===== config.mk =====
export PLATFORM = asap7
export DESIGN_NAME = pipe_skid_ir
export DESIGN_NICKNAME = d
export VERILOG_FILES = /design/src/rtl/pipe_skid_ir.sv
export SDC_FILE = /design/constraint.sdc
export NUM_CORES = 1
export LEC_CHECK = 0
export ABC_AREA = 1
export BUFFER_PORTS_ARGS = -buffer_cell BUFx4_ASAP7_75t_R
export CORE_MARGIN = 2.5
export CORE_UTILIZATION = 50
export CORNER = BC
export DETAILED_ROUTE_END_ITERATION = 10
export PLACE_DENSITY = 0.74
export SYNTH_ARGS = -nofsm -noshare
export SYNTH_HDL_FRONTEND = slang
export SYNTH_SLANG_ARGS = --single-unit
export TNS_END_PERCENT = 20

===== constraint.sdc =====
# times in ps, capacitances in fF
create_clock -name clock -period 380 [get_ports clock]
set_clock_uncertainty 15 [all_clocks]
set_input_delay 38 -clock clock [delete_from_list [all_inputs] [get_ports clock]]
set_output_delay 38 -clock clock [all_outputs]
set_load 2 [all_outputs]

===== src/rtl/pipe_skid_ir.sv =====
// IF/ID pipeline register with a two-entry skid buffer.
// Carries instruction + PC+4 from fetch to decode over valid/ready on both
// sides, keeps in_ready registered, inserts bubbles on flush, substitutes a
// NOP on empty outputs and keeps a saturating decode-stall counter.
module pipe_skid_ir #(
   parameter int unsigned       INST_W      = 32,
   parameter int unsigned       PC_W        = 32,
   parameter logic [INST_W-1:0] NOP_INST    = 32'h0000_0000,
   parameter int unsigned       STALL_CNT_W = 16
) (
   input  logic                   clock,
   input  logic                   reset,
   input  logic                   in_valid,
   output logic                   in_ready,
   input  logic [PC_W-1:0]        in_pc4,
   input  logic [INST_W-1:0]      in_inst,
   output logic                   out_valid,
   input  logic                   out_ready,
   output logic [PC_W-1:0]        out_pc4,
   output logic [INST_W-1:0]      out_inst,
   input  logic                   flush,
   input  logic                   clr_stats,
   output logic [STALL_CNT_W-1:0] stall_cnt
);

   localparam logic [STALL_CNT_W-1:0] CNT_MAX = {STALL_CNT_W{1'b1}};
   localparam logic [STALL_CNT_W-1:0] CNT_ONE = {{(STALL_CNT_W-1){1'b0}}, 1'b1};

   // Main entry M drives the outputs; skid entry S catches the one extra
   // instruction that can arrive while decode stalls.
   logic                   m_valid_r;
   logic [PC_W-1:0]        m_pc4_r;
   logic [INST_W-1:0]      m_inst_r;
   logic                   s_valid_r;
   logic [PC_W-1:0]        s_pc4_r;
   logic [INST_W-1:0]      s_inst_r;
   logic [STALL_CNT_W-1:0] stall_cnt_r;

   logic in_ready_s;
   logic in_fire_s;
   logic out_fire_s;
   logic stall_s;

   // Handshake decode: in_ready comes straight from the S valid flop, masked during reset.
   always_comb begin
      in_ready_s = ~s_valid_r & ~reset;
      in_fire_s  = in_valid & in_ready_s;
      out_fire_s = m_valid_r & out_ready;
      stall_s    = m_valid_r & ~out_ready;
   end

   // Storage update: reset, then flush, then M refill / S capture in priority order.
   always_ff @(posedge clock) begin
      if (reset) begin
         m_valid_r <= 1'b0;
         s_valid_r <= 1'b0;
         m_pc4_r   <= {PC_W{1'b0}};
         m_inst_r  <= NOP_INST;
         s_pc4_r   <= {PC_W{1'b0}};
         s_inst_r  <= NOP_INST;
      end else if (flush) begin
         m_valid_r <= 1'b0;
         s_valid_r <= 1'b0;
      end else if (!m_valid_r || out_fire_s) begin
         if (s_valid_r) begin
            m_valid_r <= 1'b1;
            m_pc4_r   <= s_pc4_r;
            m_inst_r  <= s_inst_r;
            s_valid_r <= in_fire_s;
            if (in_fire_s) begin
               s_pc4_r  <= in_pc4;
               s_inst_r <= in_inst;
            end
         end else begin
            m_valid_r <= in_fire_s;
            if (in_fire_s) begin
               m_pc4_r  <= in_pc4;
               m_inst_r <= in_inst;
            end
         end
      end else if (in_fire_s) begin
         s_valid_r <= 1'b1;
         s_pc4_r   <= in_pc4;
         s_inst_r  <= in_inst;
      end
   end

   // Saturating decode-stall counter; clear beats increment, flush leaves it alone.
   always_ff @(posedge clock) begin
      if (reset) begin
         stall_cnt_r <= {STALL_CNT_W{1'b0}};
      end else if (clr_stats) begin
         stall_cnt_r <= {STALL_CNT_W{1'b0}};
      end else if (stall_s && (stall_cnt_r != CNT_MAX)) begin
         stall_cnt_r <= stall_cnt_r + CNT_ONE;
      end else begin
         stall_cnt_r <= stall_cnt_r;
      end
   end

   // Output gating: an empty stage shows a NOP with zero PC+4 regardless of stale payload.
   always_comb begin
      in_ready  = in_ready_s;
      out_valid = m_valid_r;
      stall_cnt = stall_cnt_r;
      if (m_valid_r) begin
         out_pc4  = m_pc4_r;
         out_inst = m_inst_r;
      end else begin
         out_pc4  = {PC_W{1'b0}};
         out_inst = NOP_INST;
      end
   end

endmodule


-- After elaboration in Yosys (flattened, before gate mapping)
Cells that the tools add are included.
- reduce and logical (&&, ||, !) cells: 9
- add/sub/neg operators: 1
- eq/ne operators: 2
- bitwise logic cells: 8
- multiplexer cells: 16
- operator list (operator ; count):
    32-bit 2-to-1 mux ; 12
    16-bit by 1-bit adder with 16-bit output, second input constant ; 1
    16-bit inequality test, second input constant ; 1
    1-bit bitwise AND ; 4
    1-bit 2-to-1 mux ; 4
    1-bit NOT ; 4
    2-bit nonzero test ; 2
    2-bit OR reduction ; 2
    3-bit AND reduction ; 1
    2-bit inequality test, second input constant ; 1
    2-bit AND reduction ; 1
    1-bit logical AND ; 1
    1-bit logical NOT ; 1
    1-bit logical OR ; 1
- input port bits: 70
- register bits after elaboration: 146

-- Logic depth before layout (Yosys ltp)
Gate-level depths: netlist of the first run.
- word-level depth: 6
- mapped depth: 9
- mapped depth without buffers: 8

-- Least setup slack after synthesis of the first run
Ideal clock, no wire load.
- kind: flip-flop to flip-flop
- from: reg stall_cnt_r[12] (netlist: stall_cnt[12])
- to: reg stall_cnt_r[4] (netlist: stall_cnt[4])
- slack: 189.2 ps
- period minus slack after synthesis: 190.8 ps
- stages on the path, launching flop included: 10
- data required time: 349.6 ps
- data arrival time: 160.4 ps
- cell sequence: DFFHQNx1 NOR2x2 NAND2x2 NOR2x2 INVx1 OAI21x1 BUFx6f NOR2x2 NOR2x1 NOR2x1
- cells in the longest elaborated chain, start to end: 2
- RTL lines (what ; RTL line ; source):
    start, declared ; 37 ; logic [STALL_CNT_W-1:0] stall_cnt_r;
    start signal, assigned ; 91 ; stall_cnt_r <= {STALL_CNT_W{1'b0}};
    start signal, assigned ; 93 ; stall_cnt_r <= {STALL_CNT_W{1'b0}};
    start signal, assigned ; 95 ; stall_cnt_r <= stall_cnt_r + CNT_ONE;
    16-bit inequality test ; 94 ; end else if (stall_s && (stall_cnt_r != CNT_MAX)) begin
    1-bit logical AND ; 94 ;
No other way between the ends.
A chain may end at the register's enable or synchronous reset.

-- Final worst setup path of the first run
- from: reg m_valid_r (netlist: out_valid)
- to: out out_inst[21]
- cells in the longest elaborated chain, start to end: 1
- RTL lines (what ; RTL line ; source):
    start, declared ; 31 ; logic m_valid_r;
    start signal, assigned ; 75 ; m_valid_r <= in_fire_s;
    32-bit 2-to-1 mux ; 106 ; if (m_valid_r) begin
    end, declared ; 20 ; output logic [INST_W-1:0] out_inst,
No other way between the ends.

==> impl_metrics.yaml, run 1 <==
yosys:
  yosys.area.top_type: "DFFHQNx1"
  synth_cells: 802
  async_flop_share: 0
  synthTopCellsByCount: "NAND2x1 (153), DFFHQNx1 (146), NOR2x1 (94)"
  synth.avg_cell_area_um2: 0.132
  ys.flop_type: "DFFHQNx1"
  ys_types: 25
  yosysTopAreaCellShare: 0.401
  synth-seq-cells: 146
  post-synth-top-count-cell: "NAND2x1"
  ys_warn_count: 1
  ys_seq_area_frac: 0.401
  synthesis.area_um2: 106
  yosys-top-cells-area: "DFFHQNx1 (40%), NAND2x1 (13%), AOI21x1 (8.6%)"
  syn-num-nets: 872
placement:
  io_buffers: 151
  hpwlAfterDp_mm: 1.56
  numPlacedInstances: 1005
  place_congestion: 0.522
detailed_routing:
  post-route-drc-count: 0
  wl_m4_um: 251
  route.m3.wl_mm: 1.11
  drt_wl_total_mm: 2.41
  detail-route-antenna-nets: 0
  wirelength_m2_um: 942
  avgRoutedWirePerCell_um: 2.06
  vias: 7818
  vias_per_cell: 6.68
  drt_first_pass_iters: 4
  drtIter0Drc: 152
critical_path:
  cp_slowest_stage_delay_ps: 47
  cp_slowest_cell: "DFFHQNx2"
  start_kind: "register"
  end_kind: "output pin"
  critical_path_class: "reg2out"
  cp_top_family: "buffers and inverters"
  critPathRequiredTime_ps: 327
  path_buf_inv: 2
  path_max_fanout: 65
  crit_chain: "BUFx6f -> NOR2x1 -> BUFx4"
  worstPathArrival_ps: 268
clock_tree:
  insertion_delay_ps: 63
  htree_levels: 4
  cts_buffers: 17
  cts.clk_slew.worst_paths_ps: 14
  cts_setup_buffers: 0
  clk_path_buf_depth: 2
  cts-root-buf: "BUFx4"
  cts_resized: 0
  cts_sinks: 146
  cts_tree: "built"
timing:
  max_freq_ghz: 3.11
  setup_viol: 0
  period_share: 0.846
  tightestPinTransition_ps: 330
  rsz0062_at_grt: "no"
  final.setup.tns_ps: 0
  min_period_ps: 321
  slew_viol_final: 30
  relSlewSlack: -0.0324
  finalHoldViolations: 0
pwr:
  p_int_mw: 1.07
  clkPwrFrac: 0.460
  p_switching_mw: 0.358
  power.share.combinational: 0.110
  switching_share: 0.251
  peakVddDrop_v: 0.00430
  p_seq_frac: 0.430
  p_leak_nw: 82.3
  total_power_mw: 1.43
  powerDensity_nw_per_um2: 10500
min_path:
  hp-class: "in2reg"
cells_and_area:
  synthToLayoutAreaGrowth_pct: 28.2
  fin_cells: 1170
  num_antenna_cells: 0
  final_net_count: 1121
  drive_gt1_frac: 0.454
  postLayoutCoreUtil: 0.655
  fillCellCount: 1074
global_routing:
  grt_max_degree: 129
  grt_pass1_wl_mm: 3.76
  grt_overflow: 0
  grt_pass1_vias: 7340
  track_usage: 0.0749
die:
  die_area_um2: 383
  start_util: 0.511
  rows: 53
  fp.dieH_um: 19.6
  fp.dieW_um: 19.6
  core_um2: 208
  ios: 152
status:
  violations: "max-slew violations"
  status: "finished, violations left"
job:
  drv_cap: 0
-- power by group through the flow --
stage / clock network [mW] / registers, mW / logic [mW]
finish: 0.656 / 0.614 / 0.157
global route: 0.679 / 0.615 / 0.163
CTS: 0.663 / 0.615 / 0.155
detailed placement: 0 / 0.633 / 0.125
global placement: 0 / 0.633 / 0.124
floorplan: 0 / 0.632 / 0.0859
-- worst register-to-register path, delay by kind of cell (launching register included) --
family | cells | stage delay [ps]
DFF | 1 | 51
and+or+nand+nor | 1 | 146
AOI/OAI and AO/OA | 3 | 45
buffers and inverters | 1 | 32
-- flip-flops by register name, summed over array words and instances, names as in the netlist --
| name | flops |
|---|---|
| m_inst_r | 32 |
| m_pc4_r | 32 |
| s_inst_r | 32 |
| s_pc4_r | 32 |
| stall_cnt | 16 |
| out_valid | 1 |
| s_valid_r | 1 |
-- timing repair --
| action | CTS | global route |
|---|---|---|
| setup endpoints to repair | 0 | 0 |
| hold buffers | 133 | 0 |
| endpoints found under the hold margin | 78 | 0 |
-- worst paths after layout --
| check | startpoint | endpoint | slack (ps) | cells after the start |
|---|---|---|---|---|
| setup / recovery | out_valid$_SDFFE_PP0P_ | out_inst[21] | 59 | 3 |
| hold / removal | reset | stall_cnt[3]$_SDFFE_PP0P_ | 3 | 5 |
| setup reg to reg | s_valid_r$_SDFFE_PP0P_ | m_inst_r[22]$_SDFFE_PP0P_ | 86 | 5 |
| hold reg to reg | m_pc4_r[20]$_SDFFE_PP0P_ | m_pc4_r[20]$_SDFFE_PP0P_ | 22 | 1 |
-- metal layers --
layer  share of wire  vias to the layer above  track usage
M1                 -                     3184            -
M2              0.39                     4168        0.161
M3              0.46                      367        0.143
M4              0.10                       97       0.0391
M5             0.044                        2       0.0237
M6                 0                        0            0
M7                 0                        -            0
-- area by class of cell --
type	count	area, um^2	share of cell area
Clock inverter	12	2.11	0.0155
Tap cell	106	3.09	0.0227
Sequential cell	146	42.6	0.313
Multi-Input combinational cell	563	56.0	0.411
Inverter	28	1.28	0.00943
Timing Repair Buffer	295	26.4	0.194
Clock buffer	20	4.68	0.0344
-- cells by family (layout without fill, tap and decap cells) --
logic type | after synthesis | count (layout) | synth area share
buf+inv | 93 | 355 | 0.0718
xor+xnor | 4 | 4 | 0.00604
compound gates | 284 | 284 | 0.284
simple gates | 275 | 275 | 0.237
flops | 146 | 146 | 0.401
-- stage by stage --
stage          area [um^2]  hold slack, ps  setup WS [ps]
6_report               136            2.96           58.7
5_1_grt                136            1.29           43.5
4_1_cts                136            1.37            109
3_5_place_dp           120            21.6            144
3_3_place_gp           120            21.3            143
2_1_floorplan          106            20.5            189
-- cells in the final DEF, fill, tap and decap left out, types with 2 or more instances in the layout --
cell type and count:
NAND2x1 153, BUFx6f 5, BUFx4 152, BUFx10 16, AND3x1 5, OA21x2 66, OAI21x1 7, OA211x2 65
INVx1 25, DFFHQNx1 144, NAND3x1 2, INVx5 2, AND2x2 5, AO21x1 68, XOR2x2 4, NAND2x2 3
CKINVDCx5p33 2, NOR2x2 7, INVx3 4, CKINVDCx6p67 2, NOR2x1 94, AOI21x1 78, NOR3x1 4, INVx2 2
INVx6 3, BUFx3 6, BUFx24 3, BUFx2 133
Power figures use the tool's default switching activity.
==> inputs of run 2 (changes only) <==
--- a/config.mk
+++ b/config.mk
@@ -11,7 +11,7 @@
 export CORE_UTILIZATION = 50
 export CORNER = BC
 export DETAILED_ROUTE_END_ITERATION = 10
-export PLACE_DENSITY = 0.74
+export PLACE_DENSITY = 0.77
 export SYNTH_ARGS = -nofsm -noshare
 export SYNTH_HDL_FRONTEND = slang
 export SYNTH_SLANG_ARGS = --single-unit
==> constraint.sdc (replaced) <==
# times in ps, capacitances in fF
create_clock -name clock -period 270 [get_ports clock]
set_clock_uncertainty 15 [all_clocks]
set_input_delay 27 -clock clock [delete_from_list [all_inputs] [get_ports clock]]
set_output_delay 27 -clock clock [all_outputs]
set_load 2 [all_outputs]
==> impl_metrics.yaml, run 2 (synthesis results as in run 1) <==
clock_tree:
  insertion_delay_ps: 65
  cts_buffers: 17
  cts-root-buf: "BUFx4"
  cts_tree: "built"
  htree_levels: 4
  clk_path_buf_depth: 2
  cts.clk_slew.worst_paths_ps: 12
  cts_sinks: 146
  cts_setup_buffers: 0
timing:
  finalHoldViolations: 0
  holdWs_ps: 1.23
  max_freq_ghz: 3.27
  setup_slack_ps: -35.4
  slew_viol_final: 0
  min_period_ps: 305
  setup_viol: 27
  period_share: 1.13
  tightestPinTransition_ps: 220
  relSlewSlack: 0.311
critical_path:
  start_kind: "register"
  path_max_fanout: 86
  rr_worst_depth: 6
  critical_path_class: "reg2reg"
  critPathRequiredTime_ps: 312
  worstPathArrival_ps: 348
  end_kind: "register"
detailed_routing:
  detail-route-antenna-nets: 0
  drt_wl_total_mm: 2.37
  wl_m4_um: 245
  route.m3.wl_mm: 1.11
  wirelength_m2_um: 886
  drtIter0Drc: 173
  vias: 8052
  avgRoutedWirePerCell_um: 1.90
  drt_first_pass_iters: 4
  post-route-drc-count: 0
  vias_per_cell: 6.44
pwr:
  peakVddDrop_v: 0.00654
  p_leak_nw: 91.8
  powerDensity_nw_per_um2: 15400
die:
  fp.dieH_um: 19.6
  die_area_um2: 383
  rows: 53
  start_util: 0.511
  core_um2: 208
  fp.dieW_um: 19.6
  ios: 152
cells_and_area:
  final_common_cell: "BUFx2"
  final_cell_mix: "BUFx2 (213), NAND2x1 (152), BUFx4 (152)"
  fin_cells: 1250
  fillCellCount: 1017
  num_antenna_cells: 0
  synthToLayoutAreaGrowth_pct: 35.7
  final_net_count: 1201
  drive_gt1_frac: 0.494
min_path:
  min_path_cells: 6
  hp-class: "in2reg"
global_routing:
  grt_overflow: 0
  grt_pass1_vias: 7756
  track_usage: 0.0745
  grt_max_degree: 129
  grt_pass1_wl_mm: 3.79
placement:
  numPlacedInstances: 1006
  io_buffers: 151
  hpwlAfterDp_mm: 1.55
  pre_cts_slack_ps: 50.3
  place_congestion: 0.523
status:
  violations: "negative setup slack"
  status: "finished, violations left"
job:
  drv_cap: 0
[run 2: cell types whose count changed in the layout (fill, tap and decap cells not counted), moves of 2 or more]
cell and delta:
BUFx4f +2, BUFx2 +80, BUFx12 +2, BUFx24 +6, CKINVDCx6p67 -2, INVx3 -3
INVx5 -2, INVx6 -2
[run 2: report_power, final]
group	internal (mW)	total, mW	switching [mW]
clock network	0.777	1.12	0.348
logic	0.135	0.231	0.0957
registers	0.846	0.866	0.0200
[run 2: path summary, 6_finish.rpt]
kind                               end  slack (ps)                      from
min           m_inst_r[0]$_SDFFE_PP0P_           1                in_inst[0]
max          m_inst_r[25]$_SDFFE_PP0P_         -35    s_valid_r$_SDFFE_PP0P_
min reg2reg   m_inst_r[3]$_SDFFE_PP0P_          22  m_inst_r[3]$_SDFFE_PP0P_
max reg2reg  m_inst_r[25]$_SDFFE_PP0P_         -35    s_valid_r$_SDFFE_PP0P_
[run 2: worst max-delay path, stage by stage, from the launching register on]
cell and delay (ps):
DFFHQNx3 52, BUFx6f 22, BUFx16f 37, NAND2x1 37, OA21x2 20, AO21x1 16, AOI21x1 7
[run 2: area by class of cell]
| cell class | instances | area, um^2 | share of cell area |
|---|---|---|---|
| clock buffer | 30 | 7.28 | 0.0505 |
| clock inverter | 2 | 0.437 | 0.00304 |
| inverter | 28 | 1.28 | 0.00891 |
| multi-input combinational | 563 | 56.1 | 0.389 |
| sequential | 146 | 42.6 | 0.296 |
| tap | 106 | 3.09 | 0.0215 |
| timing repair buffer | 375 | 33.3 | 0.231 |
[run 2: what timing repair did]
action / in CTS / in global routing
setup endpoints to repair: 0 / 37
resized for setup: 0 / 5
endpoints found under the hold margin: 132 / 26
hold buffers: 186 / 25
[run 2: metal layers]
layer / vias to the layer above / track usage / part of all wire
M7: - / 0 / 0
M6: 0 / 0 / 0
M5: 0 / 0.0270 / 0.054
M4: 97 / 0.0343 / 0.10
M3: 364 / 0.146 / 0.47
M2: 4247 / 0.157 / 0.37
M1: 3344 / - / -
[run 2: through the flow]
step / TNS (ps) / util / cell area [um^2] / power [mW]
after floorplan: 0 / - / 106 / 1.01
after detailed placement: 0 / 0.579 / 120 / 1.07
after CTS: 0 / 0.682 / 142 / 2.22
final: -615 / 0.693 / 144 / 2.22
after global routing: -3.96 / 0.693 / 144 / 2.27
after global placement: 0 / 0.579 / 120 / 1.07
==> inputs of run 3 (changes only) <==
--- a/config.mk
+++ b/config.mk
@@ -10,6 +10,7 @@
 export CORE_MARGIN = 2.5
 export CORE_UTILIZATION = 50
 export CORNER = BC
+export CTS_BUF_LIST = BUFx8_ASAP7_75t_R
 export DETAILED_ROUTE_END_ITERATION = 10
 export PLACE_DENSITY = 0.77
 export SYNTH_ARGS = -nofsm -noshare
==> impl_metrics.yaml, run 3 (synthesis results as in run 1) <==
cells_and_area:
  final_net_count: 1073
  num_antenna_cells: 0
  synthToLayoutAreaGrowth_pct: 23.9
  fin_cells: 1122
  multi_input_area_um2: 56.1
  final_cell_mix: "NAND2x1 (153), BUFx4 (151), DFFHQNx1 (144)"
  postLayoutCoreUtil: 0.633
  fillCellCount: 1107
  drive_gt1_frac: 0.429
  regArea_um2: 42.6
  final_common_cell: "NAND2x1"
pwr:
  p_int_mw: 1.30
  power.share.combinational: 0.117
  clkPwrFrac: 0.387
  p_leak_nw: 81.0
  p_seq_frac: 0.496
  switching_share: 0.254
  p_switching_mw: 0.442
  powerDensity_nw_per_um2: 13300
  peakVddDrop_v: 0.00512
die:
  fp.dieH_um: 19.6
  ios: 152
  die_area_um2: 383
  core_um2: 208
  fp.dieW_um: 19.6
  start_util: 0.511
  rows: 53
placement:
  hpwlAfterDp_mm: 1.55
  numPlacedInstances: 1006
  place_congestion: 0.523
  io_buffers: 151
detailed_routing:
  drt_first_pass_iters: 4
  drtIter0Drc: 164
  vias_per_cell: 6.63
  detail-route-antenna-nets: 0
  drt_wl_total_mm: 2.24
  avgRoutedWirePerCell_um: 2.00
  post-route-drc-count: 0
  vias: 7441
critical_path:
  rrSetupSlack_ps: 20
  path_max_fanout: 65
  start_kind: "register"
  cp-startpoint: "out_valid$_SDFFE_PP0P_"
  critical_path_class: "reg2out"
  end_kind: "output pin"
  crit_end: "out_inst[24]"
  critPathRequiredTime_ps: 228
  worstPathArrival_ps: 219
  rr_worst_depth: 6
  r2r-end: "m_inst_r[10]$_SDFFE_PP0P_"
  worstReg2RegStart: "s_valid_r$_SDFFE_PP0P_"
timing:
  period_share: 0.967
  setup_viol: 0
  holdWs_ps: 2.04
  finalHoldViolations: 0
  final.setup.tns_ps: 0
  rsz0062_at_grt: "no"
  max_freq_ghz: 3.83
  tightestPinTransition_ps: 170
  slew_viol_final: 0
  min_period_ps: 261
  relSlewSlack: 0.468
clock_tree:
  cts_buffers: 17
  htree_levels: 4
  cts.clk_slew.worst_paths_ps: 13
  clk_path_buf_depth: 2
  insertion_delay_ps: 48
  cts_tree: "built"
  cts-root-buf: "BUFx8"
  cts_setup_buffers: 0
  cts_sinks: 146
global_routing:
  grt_pass1_vias: 7224
  grt_pass1_wl_mm: 3.60
  grt_overflow: 0
  grt_max_degree: 129
  track_usage: 0.0711
min_path:
  hp-class: "in2reg"
job:
  drv_cap: 0
status:
  status: "finished clean"
-- run 3: power by group through the flow --
stage	combinational (mW)	sequential (mW)	clock [mW]
global placement	0.175	0.891	0
floorplan	0.121	0.889	0
detailed placement	0.176	0.891	0
CTS	0.202	0.866	0.683
global route	0.214	0.866	0.707
finish	0.203	0.865	0.676
-- run 3: how the worst min path moves through the flow --
stage                                         from                         to  cells after the start
after floorplan                              flush     s_valid_r$_SDFFE_PP0P_                      2
after global placement    m_inst_r[9]$_SDFFE_PP0P_   m_inst_r[9]$_SDFFE_PP0P_                      1
after detailed placement  m_pc4_r[19]$_SDFFE_PP0P_   m_pc4_r[19]$_SDFFE_PP0P_                      1
after CTS                               in_inst[0]   s_inst_r[0]$_SDFFE_PP0P_                      3
after global routing                   in_inst[16]  s_inst_r[16]$_SDFFE_PP0P_                      3
final                                  in_inst[17]  s_inst_r[17]$_SDFFE_PP0P_                      3
-- run 3: area by class of cell --
class | count | area share
tap | 106 | 0.0235
timing repair buffer | 247 | 0.181
clock buffer | 19 | 0.0253
clock inverter | 13 | 0.00953
multi-input combinational | 563 | 0.427
sequential | 146 | 0.324
inverter | 28 | 0.00975
-- run 3: per-stage QoR --
stage                     instance area (um^2)  power, mW  worst slack [ps]
after floorplan                            106       1.01              79.2
after global placement                     120       1.07              48.9
after detailed placement                   120       1.07              50.3
after CTS                                  131       1.75              21.8
after global routing                       132       1.79             0.161
final                                      132       1.74              8.83
-- run 3: what timing repair did --
action                                  CTS  global route
endpoints found under the setup margin    0            16
hold buffers                             78             5
endpoints found under the hold margin    67             5
gates resized for setup                   0             4
-- run 3: routing by layer --
metal | track usage | vias to the layer above | wire [um]
M7 | 0 | - | 0
M6 | 0 | 0 | 0
M5 | 0.0285 | 0 | 125
M4 | 0.0337 | 98 | 235
M3 | 0.135 | 339 | 1030
M2 | 0.151 | 3916 | 852
M1 | - | 3088 | -
-- run 3: critical path, cell delays in order (launching register included) --
cell and delay [ps]:
DFFHQNx2 46, BUFx8 32, NOR2x1 23, BUFx4 26
